[src/rtl/axis_pkg.sv]
// Shared AXI-Stream width-conversion definitions, used by the upsizer and the future downsizer.
package axis_pkg;

    localparam int unsigned AXIS_WIDTH       = 8;
    localparam int unsigned AXIS_RATIO       = 4;
    localparam int unsigned AXIS_IDX_W       = $clog2(AXIS_RATIO);
    localparam int unsigned AXIS_MAX_WORD_W  = 1024;

    typedef logic [AXIS_IDX_W-1:0] lane_idx_t;

    // Replace lane `lane` (lane_w bits wide) of `word` with the low lane_w bits of `lane_data`.
    function automatic logic [AXIS_MAX_WORD_W-1:0] axis_merge_lane(
        input logic [AXIS_MAX_WORD_W-1:0] word,
        input logic [AXIS_MAX_WORD_W-1:0] lane_data,
        input int unsigned                lane,
        input int unsigned                lane_w
    );
        logic [AXIS_MAX_WORD_W-1:0] mask;
        mask = ((AXIS_MAX_WORD_W'(1) << lane_w) - AXIS_MAX_WORD_W'(1)) << (lane * lane_w);
        return (word & ~mask) | ((lane_data << (lane * lane_w)) & mask);
    endfunction

endpackage

[src/rtl/axis_upsizer.sv]
// Packs RATIO narrow AXI-Stream beats into one wide word with keep flags; TLast closes a word early.
module axis_upsizer
    import axis_pkg::*;
#(
    parameter int unsigned WIDTH = AXIS_WIDTH,
    parameter int unsigned RATIO = AXIS_RATIO
) (
    input  logic                   CLK,
    input  logic                   Reset,
    input  logic [WIDTH-1:0]       S_TData,
    input  logic                   S_TValid,
    input  logic                   S_TLast,
    output logic                   S_TReady,
    output logic [WIDTH*RATIO-1:0] M_TData,
    output logic [RATIO-1:0]       M_TKeep,
    output logic                   M_TValid,
    output logic                   M_TLast,
    input  logic                   M_TReady,
    output logic                   isBusy,
    output logic [15:0]            PktCount
);

    localparam int unsigned WORD_W = WIDTH * RATIO;
    localparam int unsigned IDX_W  = $clog2(RATIO);

    logic [WORD_W-1:0] r_acc;
    logic [RATIO-1:0]  r_acc_keep;
    logic [IDX_W-1:0]  r_idx;
    logic [WORD_W-1:0] r_m_data;
    logic [RATIO-1:0]  r_m_keep;
    logic              r_m_last;
    logic              r_m_valid;
    logic [15:0]       r_pkt_count;

    logic              w_accept;
    logic              w_close;
    logic              w_out_fire;
    logic [WORD_W-1:0] w_merged;
    logic [RATIO-1:0]  w_merged_keep;

    // Ready only looks at the output slot, never at the input side.
    assign S_TReady   = Reset && (!r_m_valid || M_TReady);
    assign w_accept   = S_TValid && S_TReady;
    assign w_close    = w_accept && ((r_idx == IDX_W'(RATIO - 1)) || S_TLast);
    assign w_out_fire = r_m_valid && M_TReady;

    assign w_merged = WORD_W'(axis_merge_lane(AXIS_MAX_WORD_W'(r_acc), AXIS_MAX_WORD_W'(S_TData),
                                              32'(r_idx), WIDTH));
    assign w_merged_keep = r_acc_keep | (RATIO'(1) << r_idx);

    // Partial-word accumulator.
    always_ff @(posedge CLK or negedge Reset) begin
        if (!Reset) begin
            r_acc      <= '0;
            r_acc_keep <= '0;
            r_idx      <= '0;
        end else if (w_accept) begin
            if (w_close) begin
                r_acc      <= '0;
                r_acc_keep <= '0;
                r_idx      <= '0;
            end else begin
                r_acc      <= w_merged;
                r_acc_keep <= w_merged_keep;
                r_idx      <= IDX_W'(r_idx + 1'b1);
            end
        end
    end

    // One-deep output slot; a closing word overwrites a word leaving on the same edge.
    always_ff @(posedge CLK or negedge Reset) begin
        if (!Reset) begin
            r_m_data  <= '0;
            r_m_keep  <= '0;
            r_m_last  <= 1'b0;
            r_m_valid <= 1'b0;
        end else if (w_close) begin
            r_m_data  <= w_merged;
            r_m_keep  <= w_merged_keep;
            r_m_last  <= S_TLast;
            r_m_valid <= 1'b1;
        end else if (w_out_fire) begin
            r_m_valid <= 1'b0;
        end
    end

    always_ff @(posedge CLK or negedge Reset) begin
        if (!Reset) begin
            r_pkt_count <= '0;
        end else if (w_out_fire && r_m_last) begin
            r_pkt_count <= r_pkt_count + 16'd1;
        end
    end

    assign M_TData  = r_m_data;
    assign M_TKeep  = r_m_keep;
    assign M_TLast  = r_m_last;
    assign M_TValid = r_m_valid;
    assign isBusy   = (r_idx != '0);
    assign PktCount = r_pkt_count;

endmodule

[config.mk]
export PLATFORM = ihp-sg13g2
export DESIGN_NAME = axis_upsizer
export DESIGN_NICKNAME = d
export VERILOG_FILES = /design/src/rtl/axis_pkg.sv /design/src/rtl/axis_upsizer.sv
export SDC_FILE = /design/constraint.sdc
export NUM_CORES = 1
export LEC_CHECK = 0
export BUFFER_PORTS_ARGS = -buffer_cell sg13g2_buf_2
export CAP_MARGIN = 20
export CORE_MARGIN = 20
export CORE_UTILIZATION = 30
export DETAILED_ROUTE_END_ITERATION = 10
export GPL_ROUTABILITY_DRIVEN = 0
export PLACE_DENSITY = 0.51
export SLEW_MARGIN = 10
export SYNTH_ARGS = -nofsm -noshare
export SYNTH_HDL_FRONTEND = slang
export SYNTH_SLANG_ARGS = --single-unit
[constraint.sdc]
create_clock -name CLK -period 2.15 [get_ports CLK]
set_input_delay 0.1075 -clock CLK [delete_from_list [all_inputs] [get_ports CLK]]
set_output_delay 0.1075 -clock CLK [all_outputs]
set_load 0.01 [all_outputs]
# Word level (Yosys, flattened, before mapping)
# Index checks and enable logic that the tools add are counted.
dict set report totals {
  reg_bits 92
  latch_bits 0
  mem_bits_rw 0
  rom_bits 0
  inputBits 13
  out_inout_bits 56
  elab_cells 34
  memories 0
}
dict set report classes {
  addsub 2
  mul 0
  div_mod_pow 0
  magnitude_cmp 0
  eq_ne 1
  shift 3
  n_mux 5
  n_bitwise 5
  n_reduce_logical 10
}
# op n
set ops {}
lappend ops {{bitwise AND 32 bit} 2}
lappend ops {{two-way mux 32 bit} 1}
lappend ops {{NOT 32 bit} 1}
lappend ops {{OR 32 bit} 1}
lappend ops {{<< shifter 8 x 5 -> 32 bit} 1}
lappend ops {{<< shifter 8 x 5 -> 32 bit (first input constant)} 1}
lappend ops {{adder 16 x 1 -> 16 bit (second input constant)} 1}
lappend ops {{logical AND 1 bit} 5}
lappend ops {{two-way mux 4 bit} 1}
lappend ops {{OR 4 bit} 1}
lappend ops {{nonzero test 2 bit} 2}
lappend ops {{<< shifter 1 x 2 -> 4 bit (first input constant)} 1}
lappend ops {{adder 2 x 1 -> 2 bit (second input constant)} 1}
lappend ops {{equality test 2 bit (second input constant)} 1}
lappend ops {{logical OR 1 bit} 2}
lappend ops {{two-way mux 1 bit} 2}
lappend ops {{two-way mux 2 bit} 1}
lappend ops {{logical NOT 1 bit} 1}

# Longest topological paths before layout
# Gate-level depths: netlist of run 1.
dict set report depth {
  depth_word 6
  depth_mapped 7
  depth_no_buf 4
}

# Least setup slack after synthesis of run 1
# OpenSTA, ideal clock, no wires.
dict set report synth_timing {
  path_type {register to register}
  start {register r_m_last (netlist: M_TLast)}
  end {register r_pkt_count[12] (netlist: PktCount[12])}
  setup_ns 0.123
  arrival_ns 1.016
  required_ns 2.027
  setup_slack_ns 1.010
  stages_incl_launch_ff 5
  path_buffers 0
  period_less_slack_ns 1.140
  cell_sequence {dfrbpq_1 nand4_1 nor3_2 nand4_1 xnor2_1}
}
dict set report synth_between {
  elab_chain_cells 1
}
# item line
set synth_rtl {}
lappend synth_rtl {{start: declaration} axis_upsizer.sv:31} ;# logic r_m_last;
lappend synth_rtl {{start signal: assignment} axis_upsizer.sv:80} ;# r_m_last <= S_TLast;
lappend synth_rtl {{logical AND 1 bit} axis_upsizer.sv:90} ;# end else if (w_out_fire && r_m_last) begin
lappend synth_rtl {{end signal: assignment} axis_upsizer.sv:91} ;# r_pkt_count <= r_pkt_count + 16'd1;
lappend synth_rtl {{end: declaration} axis_upsizer.sv:33} ;# logic [15:0] r_pkt_count;
# Every way passes these cells.
# A chain may end at the register's enable or synchronous reset.

# Worst setup path in the final report of run 1
dict set report layout_timing {
  start {register r_idx[0]}
  end {register r_m_data[18] (netlist: M_TData[18])}
}
dict set report layout_between {
  elab_chain_cells 4
  elab_cells_between_ends 9
  classes_between {1 x eq/ne; 2 x shift; 4 x bitwise; 2 x reduce/logical}
}
# item line
set layout_rtl {}
lappend layout_rtl {{start: declaration} axis_upsizer.sv:28} ;# logic [IDX_W-1:0] r_idx;
lappend layout_rtl {{start signal: assignment} axis_upsizer.sv:65} ;# r_idx <= IDX_W'(r_idx + 1'b1);
lappend layout_rtl {{<< shifter 8 x 5 -> 32 bit} axis_pkg.sv:19} ;# mask = ((AXIS_MAX_WORD_W'(1) << lane_w) - AXIS_MAX_WORD_W'(1)) << (lane * lane_w);
lappend layout_rtl {{NOT 32 bit} axis_pkg.sv:20} ;# return (word & ~mask) | ((lane_data << (lane * lane_w)) & mask);
lappend layout_rtl {{bitwise AND 32 bit} axis_pkg.sv:20}
lappend layout_rtl {{OR 32 bit} axis_pkg.sv:20}
lappend layout_rtl {{end signal: assignment} axis_upsizer.sv:78} ;# r_m_data <= w_merged;
lappend layout_rtl {{end: declaration} axis_upsizer.sv:29} ;# logic [WORD_W-1:0] r_m_data;
# Parallel ways exist; a longest one is shown, timed or not.

==> qor.txt, run 1 <==
CTS buffer count: 17
DRC violations left: 0
Post-CTS setup buffers: 0
Slowest cell on crit path: nand4_1
Port buffer count: 68
1st-iter DRT viols: 122
Root buffer cell: buf_8
Fmax: 683 MHz
Ratio of cells with drive above 1 in the final layout: 16.8%
Syn_nets: 427
Area Growth Syn to Fin: 20.9%
Via density: 6.05
CP peak stage delay: 400 ps
Crit path time final: 1470 ps
Hold wc startpoint: S_TData[1]
Synth Instances: 414
Synthesized flop and latch total: 92
Cells on worst reg2reg path: 6
Starting Density: 31.3%
Cts repair resizes: 0
Worst skew pair latency: 300 ps
CP required: 2320 ps
Vias: 3169
CTS tree: built
Element type at the critical path end: register
CTS H-tree depth: 4
Tot GR Track Use: 5.21%
Inserted Diodes: 0
R2R setup slack: 680 ps
Clk_skew: 10.3 ps
Max Slew Vio Count: 0
Max-fanout violation count: 1
Total Routed Length: 14900 µm
Placed insts: 502
Worst slew pin tran: 485 ps
Core ar.: 23700 µm²
Final setup violation count: 0
Crit Path Max Fanout: 8
Outcome: finished with violations
Fin. Hold Viols: 0
Largest net degree at the start of global routing: 17
Register area share after synthesis: 60.7%
Worst slew margin: 80.7%
Syn avg cell area: 17.9 µm²
Critical path, cell by cell: buf_1, a21o_1, nand4_1, buf_2, buf_1, o21ai_1
Netlist cell types: 24
Maximum vdd ir drop: 8060 µV
DIE WIDTH: 197 µm
Global route overflow: 0
Cell repeated most along the worst path: buf_1
Hold bufs inserted after CTS: 1
HPWL Detailed: 11700 µm
Endpoint of the worst register-to-register path: M_TData[18]
YS warnings: 1
Pwr Total: 0.00527 W
Well Taps: 0
CTS sink count: 92
Die area: 38900 µm²
1st-pass router iterations: 4
Vias in the first global route: 3293
Fin nets: 535
Top Ports: 69
Period utilisation layout: 68.1%
P per Cell Area: 587 nW/µm²
Finished Layout Cells: 524
Crit Reg-Reg Startpoint: r_idx[0]
Leakage: 976 nW
Routed Antenna Nets: 0
Hold Path Cell Cnt: 3
Max-cap violations: 0
Final core occ: 37.8%
Clk pin slew, worst setup/hold paths: 30 ps
Hold EP: r_acc[9]
Failing checks: max-fanout violations
Num rows: 40
First-pass GRT wire length: 22600 µm
CP Launch Type: register
Hold Crit Class: in2reg
RSZ-0062 raised after global routing: false
Die height: 197 µm
Critical Path AT: 1640 ps
Top_reg_cell synth: dfrbpq_1
Setup TNS: 0 ps
Synthesized area: 7420 µm²
Initial antenna violation count: 0
Drt wl/cell: 28.5 µm
Worst setup path class: reg2reg
CTS Buffer Depth: 2
layout make-up:
cell class              instances  area [µm²]
clock buffers                  17         749
inverters                      18        98.0
clock inverters                 4        21.8
fillers                      1485       14800
repair buffers                116         978
multi-input cells             277        2620
flip-flops and latches         92        4510
state kept, by name, summed over array words and instances, names as in the netlist:
signal and count:
M_TData 32, M_TKeep 4, M_TLast 1, M_TValid 1
PktCount 16, r_acc 32, r_acc_keep 4, r_idx 2
through the flow:
| stage | area [µm²] | hold slack, ps | worst slack (ps) |
|---|---|---|---|
| 2_1_floorplan | 7420 | 205 | 1010 |
| 3_3_place_gp | 8190 | 264 | 703 |
| 3_5_place_dp | 8190 | 265 | 663 |
| 4_1_cts | 8970 | 42.4 | 656 |
| 5_1_grt | 8970 | 42.5 | 525 |
| 6_report | 8970 | 53.4 | 685 |
synthesized netlist by cell type (4+ instances only):
cell type | n | area (µm²)
a21oi_1 | 29 | 263
a22oi_1 | 17 | 184
and2_1 | 20 | 181
buf_1 | 26 | 189
dfrbpq_1 | 92 | 4510
inv_1 | 18 | 98.0
mux2_1 | 9 | 163
nand2_1 | 59 | 428
nand3_1 | 9 | 81.6
nand4_1 | 7 | 76.2
nor2_1 | 14 | 102
nor2b_1 | 25 | 227
nor3_1 | 4 | 36.3
o21ai_1 | 58 | 526
xnor2_1 | 14 | 203
worst max path at each step:
| stage | from | depth (start not counted) | endpoint | slack, ps |
|---|---|---|---|---|
| CTS | r_idx[0] | 7 | M_TData[6] | 660 |
| global route | r_idx[0] | 6 | M_TKeep[2] | 530 |
| global placement | r_idx[0] | 7 | M_TData[1] | 700 |
| finish | r_idx[0] | 6 | M_TData[18] | 680 |
| detailed placement | r_idx[0] | 7 | M_TData[17] | 660 |
| floorplan | M_TLast | 4 | PktCount[12] | 1010 |
cell usage in the layout (no fill, tap or decap):
master / instances
nand3_1: 9
nand2_1: 59
xor2_1: 2
and4_1: 1
nor3_1: 4
or2_1: 2
mux2_1: 9
nand3b_1: 1
nor2_1: 14
dfrbpq_1: 92
nor2b_1: 25
a21o_1: 1
o21ai_1: 58
and2_1: 20
buf_16: 16
a22oi_1: 17
buf_1: 45
buf_8: 1
dlygate4sd3_1: 1
nand4_1: 7
a21oi_1: 29
and3_1: 2
nor3_2: 1
xnor2_1: 14
buf_2: 70
nand2b_1: 2
inv_1: 22
power by group:
part | total [W] | switching [W] | internal, W
clock network | 0.00164 | 0.000521 | 0.00112
logic | 0.000694 | 0.000382 | 0.000313
registers | 0.00293 | 0.000155 | 0.00278
total | 0.00527 | 0.00106 | 0.00421
logic make-up (layout without fill, tap and decap cells):
family / count (synthesis) / in the layout / share of synthesized area, %
AO/OA/AOI/OAI: 105 / 105 / 13.3
XOR/XNOR: 16 / 16 / 3.13
buffers and inverters: 45 / 155 / 3.98
flip-flops: 92 / 92 / 60.7
multiplexers: 9 / 9 / 2.20
AND/OR/NAND/NOR: 147 / 147 / 16.7
worst max-delay path, delay by kind of cell (launching register included):
kind | cells | cell delay [ps]
buffers and inverters | 3 | 480
and+or+nand+nor | 1 | 400
AOI/OAI and AO/OA | 2 | 260
DFF | 1 | 210
routing by layer:
layer / wire, µm / up-vias / GRT usage [%]
Metal5: 0 / - / 0
Metal4: 123 / 0 / 0
Metal3: 7560 / 36 / 9.58
Metal2: 7250 / 1444 / 11.4
Metal1: - / 1689 / -
No activity file was read; power rests on OpenSTA's default activity.
==> run 2: changes to the inputs <==
==> constraint.sdc (replaced) <==
create_clock -name CLK -period 1.5 [get_ports CLK]
set_input_delay 0.075 -clock CLK [delete_from_list [all_inputs] [get_ports CLK]]
set_output_delay 0.075 -clock CLK [all_outputs]
set_load 0.01 [all_outputs]
==> qor.txt, run 2 (synthesized netlist as in run 1, its figures left out) <==
Metal2 Use GR: 12.2% (+0.78 points)
HPWL Detailed: 12100 µm (+3.2%)
Fmax: 776 MHz
DIE WIDTH: 197 µm (unchanged)
Largest net degree at the start of global routing: 17 (unchanged)
Post-CTS setup buffers: 0 (unchanged)
Tot GR Track Use: 5.46% (+0.26 points)
Fin. Hold Viols: 0 (unchanged)
Inserted Diodes: 0 (unchanged)
Vias: 3206 (+1.2%)
CTS H-tree depth: 4 (unchanged)
Leakage: 968 nW (-0.84%)
CP Launch Type: primary input
Die area: 38900 µm² (unchanged)
Total Routed Length: 15400 µm (+3.2%)
Outcome: finished with violations
CTS tree: built
Die height: 197 µm (unchanged)
Commonest non-fill, non-tap cell in the layout: dfrbpq_1
Worst slew margin: 87.9% (+7.2 points)
Starting Density: 31.3% (unchanged)
Fin nets: 543 (+1.5%)
CP bufs+invs: 4 (+1)
First-pass GRT wire length: 23700 µm (+4.9%)
Area Growth Syn to Fin: 21.9%
Critical path, cell by cell: dlygate4sd3_1, buf_2, nand2b_1, and3_1, buf_1, nand3_1, buf_1, o21ai_1
Num rows: 40 (unchanged)
Setup ws final: 211 ps (-474 ps)
Most frequent cells in the layout: dfrbpq_1 (92), buf_2 (71), nand2_1 (59), o21ai_1 (58), buf_1 (50)
CP peak stage delay: 350 ps (-50 ps)
Gr busiest metal: Metal2
Via density: 6.03 (-0.35%)
Crit Path Max Fanout: 8 (unchanged)
DP Worst Slack: 234 ps (-430 ps)
Port buffer count: 68 (unchanged)
Setup TNS: 0 ps (unchanged)
DRC violations left: 0 (unchanged)
Well Taps: 0 (unchanged)
Root buffer cell: buf_8
Grt Metal3 use: 9.89% (+0.31 points)
Maximum vdd ir drop: 19200 µV (+140%)
Fin Hold WS: 17.8 ps (-35.6 ps)
Pwr Total: 0.00758 W (+44%)
Fill count: 1513 (+1.9%)
Ratio of cells with drive above 1 in the final layout: 17.1% (+0.31 points)
Routed Antenna Nets: 0 (unchanged)
Worst skew pair latency: 300 ps (about the same)
Clk_skew: 6.07 ps (-4.22 ps)
1st-iter DRT viols: 173 (+42%)
Vias in the first global route: 3476 (+5.6%)
Initial antenna violation count: 0 (unchanged)
Failing checks: max-fanout violations
Drt wl/cell: 29.0 µm (+1.6%)
Max-cap violations: 0 (unchanged)
Reg area: 4510 µm² (unchanged)
Final setup violation count: 0 (unchanged)
Clk pin slew, worst setup/hold paths: 30 ps (about the same)
Max-fanout violation count: 1 (unchanged)
Max Slew Vio Count: 0 (unchanged)
P per Cell Area: 838 nW/µm² (+43%)
Multi-input gate area: 2620 µm² (unchanged)
Period utilisation layout: 85.9%
Top Ports: 69 (unchanged)
Hold Crit Class: in2async
Core ar.: 23700 µm² (unchanged)
Cell repeated most along the worst path: buf_1
Crit path time final: 1290 ps
CP required: 1660 ps (-660 ps)
Element type at the critical path end: register
Critical Path AT: 1450 ps (-190 ps)
CTS Buffer Depth: 2 (unchanged)
Metal4 usage: 0% (unchanged)
Global route overflow: 0 (unchanged)
Slowest cell on crit path: dlygate4sd3_1
CP delay by family, top: buffers and inverters
Worst slew pin tran: 304 ps (-181 ps)
CTS sink count: 92 (unchanged)
Worst setup path class: in2reg
RSZ-0062 raised after global routing: false
Cts repair resizes: 0 (unchanged)
1st-pass router iterations: 4 (unchanged)
CTS buffer count: 17 (unchanged)
==> run 2: cell count changes in the layout (fill, tap and decap cells not counted), sizes merged <==
cell  change
buf       +8
==> run 2: cell type report <==
class | count | area share, %
clock buffers | 17 | 8.28
multi-input cells | 277 | 29.0
flip-flops and latches | 92 | 49.8
inverters | 18 | 1.08
clock inverters | 4 | 0.241
repair buffers | 124 | 11.6
==> run 2: worst reg2reg max path, delay by kind of cell, from the launching register on <==
kind                   cells  stage delay (ps)
AOI/OAI and AO/OA          1              130
buffers and inverters      2              360
DFF                        1              200
and+or+nand+nor            3              440
==> run 2: worst paths after layout <==
check | cells after the start | from | end | slack, ps
max | 8 | M_TReady | r_acc[17] | 210
max in group asynchronous | 4 | Reset | PktCount[14] | 730
max reg2reg | 6 | M_TValid | r_acc[17] | 250
min in group CLK | 3 | S_TData[5] | M_TData[13] | 30
min reg2reg | 1 | r_acc[28] | r_acc[28] | 270
min | 1 | Reset | r_idx[0] | 20
==> run 2: timing repair <==
item                                    in CTS  in global routing
hold endpoints to repair                     1                  0
endpoints found under the setup margin       0                  0
hold buffers                                 1                  0
==> run 2: per-layer routing <==
metal	share of wire, %	routed length, µm
Metal2	49	7520
Metal3	50	7700
Metal4	1.2	192
Metal5	0	0
==> run 2: per-stage QoR <==
stage	utilization, %	cells	instance area [µm²]
floorplan	-	414	7420
global placement	34.8	510	8260
detailed placement	34.8	510	8260
CTS	38.1	532	9050
global route	38.1	532	9050
finish	38.1	532	9050
==> run 2: where the power goes <==
group | total (W) | switching (W) | internal, W
combinational | 0.00101 | 0.000551 | 0.000456
sequential | 0.00421 | 0.000233 | 0.00398
clock | 0.00236 | 0.000756 | 0.00160
total | 0.00758 | 0.00154 | 0.00604
==> run 3: changes to the inputs <==
==> constraint.sdc (replaced) <==
create_clock -name CLK -period 1.5 [get_ports CLK]
set_input_delay 0.15 -clock CLK [delete_from_list [all_inputs] [get_ports CLK]]
set_output_delay 0.15 -clock CLK [all_outputs]
set_load 0.01 [all_outputs]
==> qor.txt, run 3 (synthesized netlist as in run 1, its figures left out) <==
Crit path time final: 1270 ps (-22.3 ps)
Die height: 197 µm (unchanged)
Cell repeated most along the worst path: buf_2
Via density: 6.01 (-0.28%)
RSZ-0062 raised after global routing: false
Critical Path AT: 1120 ps (-330 ps)
Vias: 3191 (-0.47%)
Worst skew pair latency: 310 ps (about the same)
DRC violations left: 0 (unchanged)
HPWL Detailed: 12000 µm (-0.87%)
Core ar.: 23700 µm² (unchanged)
Ratio of cells with drive above 1 in the final layout: 17.5% (+0.41 points)
Setup TNS: 0 ps (unchanged)
Port buffer count: 68 (unchanged)
First-pass GRT wire length: 23700 µm (+0.25%)
Vias in the first global route: 3529 (+1.5%)
Fin nets: 542 (-0.18%)
Max-cap violations: 0 (unchanged)
Slowest cell on crit path: dfrbpq_1
Hold Crit Class: in2reg
Element type at the critical path end: output port
Commonest non-fill, non-tap cell in the layout: dfrbpq_1
Top Ports: 69 (unchanged)
CP peak stage delay: 250 ps (-100 ps)
Outcome: finished with violations
1st-iter DRT viols: 99 (-43%)
Critical path, cell by cell: buf_2, nor2_1, inv_1, buf_1, buf_2
Maximum vdd ir drop: 13700 µV (-29%)
Global route overflow: 0 (unchanged)
Max-fanout violation count: 1 (unchanged)
CTS buffer count: 17 (unchanged)
1st-pass router iterations: 4 (unchanged)
Num rows: 40 (unchanged)
Starting Density: 31.3% (unchanged)
DIE WIDTH: 197 µm (unchanged)
Clk_skew: 24.3 ps (+18.2 ps)
P per Cell Area: 836 nW/µm² (-0.18%)
Clk pin slew, worst setup/hold paths: 30 ps (about the same)
Total Routed Length: 15300 µm (-0.58%)
CTS Buffer Depth: 2 (unchanged)
Tot GR Track Use: 5.45% (-0.012 points)
Inserted Diodes: 0 (unchanged)
Pwr Total: 0.00756 W (-0.32%)
Period utilisation layout: 84.5% (-1.5 points)
CTS tree: built
Root buffer cell: buf_8
Leakage: 972 nW (+0.38%)
Fill count: 1487 (-1.7%)
Fin. Hold Viols: 0 (unchanged)
Initial antenna violation count: 0 (unchanged)
Worst slew margin: 87.3% (-0.52 points)
Fmax: 789 MHz (+1.8%)
Die area: 38900 µm² (unchanged)
Post-CTS setup buffers: 0 (unchanged)
Max Slew Vio Count: 0 (unchanged)
Failing checks: max-fanout violations
Worst slew pin tran: 317 ps (+13.0 ps)
Routed Antenna Nets: 0 (unchanged)
Crit Path Max Fanout: 8 (unchanged)
Area Growth Syn to Fin: 21.7%
Well Taps: 0 (unchanged)
CP required: 1350 ps (-310 ps)
Hold bufs inserted after CTS: 0 (-1)
Worst setup path class: reg2out
Drt wl/cell: 28.8 µm (-0.40%)
Final core occ: 38.1% (-0.054 points)
CP Launch Type: register
Largest net degree at the start of global routing: 17 (unchanged)
CTS H-tree depth: 4 (unchanged)
CTS sink count: 92 (unchanged)
Most frequent cells in the layout: dfrbpq_1 (92), buf_2 (73), nand2_1 (59), o21ai_1 (58), buf_1 (48)
Cts repair resizes: 0 (unchanged)
Final setup violation count: 0 (unchanged)
-- run 3: critical path: cells and delay by family (launching register included) --
| kind | cells | cell delay, ps |
|---|---|---|
| buffers and inverters | 4 | 510 |
| AND/OR/NAND/NOR | 1 | 60 |
| flip-flops | 1 | 250 |
-- run 3: where the power goes --
group | total [W] | internal, W | switching (W)
combinational | 0.00100 | 0.000455 | 0.000546
sequential | 0.00420 | 0.00398 | 0.000218
clock | 0.00236 | 0.00161 | 0.000752
-- run 3: through the flow --
stage / area, µm² / setup WS (ps) / instances / hold WS [ps]
finish: 9040 / 233 / 531 / 56.4
global route: 9040 / 134 / 531 / 37.0
CTS: 9040 / 230 / 531 / 30.1
detailed placement: 8260 / 233 / 510 / 265
global placement: 8260 / 274 / 510 / 264
floorplan: 7420 / 361 / 414 / 247
-- run 3: area by class of cell --
cell class / instances / area, µm² / share of cell area [%]
clock buffers: 17 / 749 / 8.29
clock inverters: 4 / 21.8 / 0.241
inverters: 18 / 98.0 / 1.08
multi-input cells: 277 / 2620 / 29.0
flip-flops and latches: 92 / 4510 / 49.9
repair buffers: 123 / 1040 / 11.5
-- run 3: path summary, 6_finish.rpt --
kind	start	endpoint	slack, ps	cells past startpoint
worst max-delay path	r_idx[0]	isBusy	230	5
worst min-delay path	M_TReady	PktCount[0]	60	3
worst max register to register	M_TValid	M_TData[17]	260	7
worst min register to register	r_acc[28]	r_acc[28]	270	1
max in group asynchronous	Reset	PktCount[8]	700	4
min in group asynchronous	Reset	M_TData[15]	220	2
-- run 3: metal layers --
| metal | wire length (µm) | GRT usage, % | part of all wire, % | vias to the layer above |
|---|---|---|---|---|
| Metal1 | - | - | - | 1700 |
| Metal2 | 7650 | 12.4 | 50 | 1476 |
| Metal3 | 7620 | 9.64 | 50 | 15 |
| Metal4 | 47 | 0 | 0.31 | 0 |
| Metal5 | 0 | 0 | 0 | - |
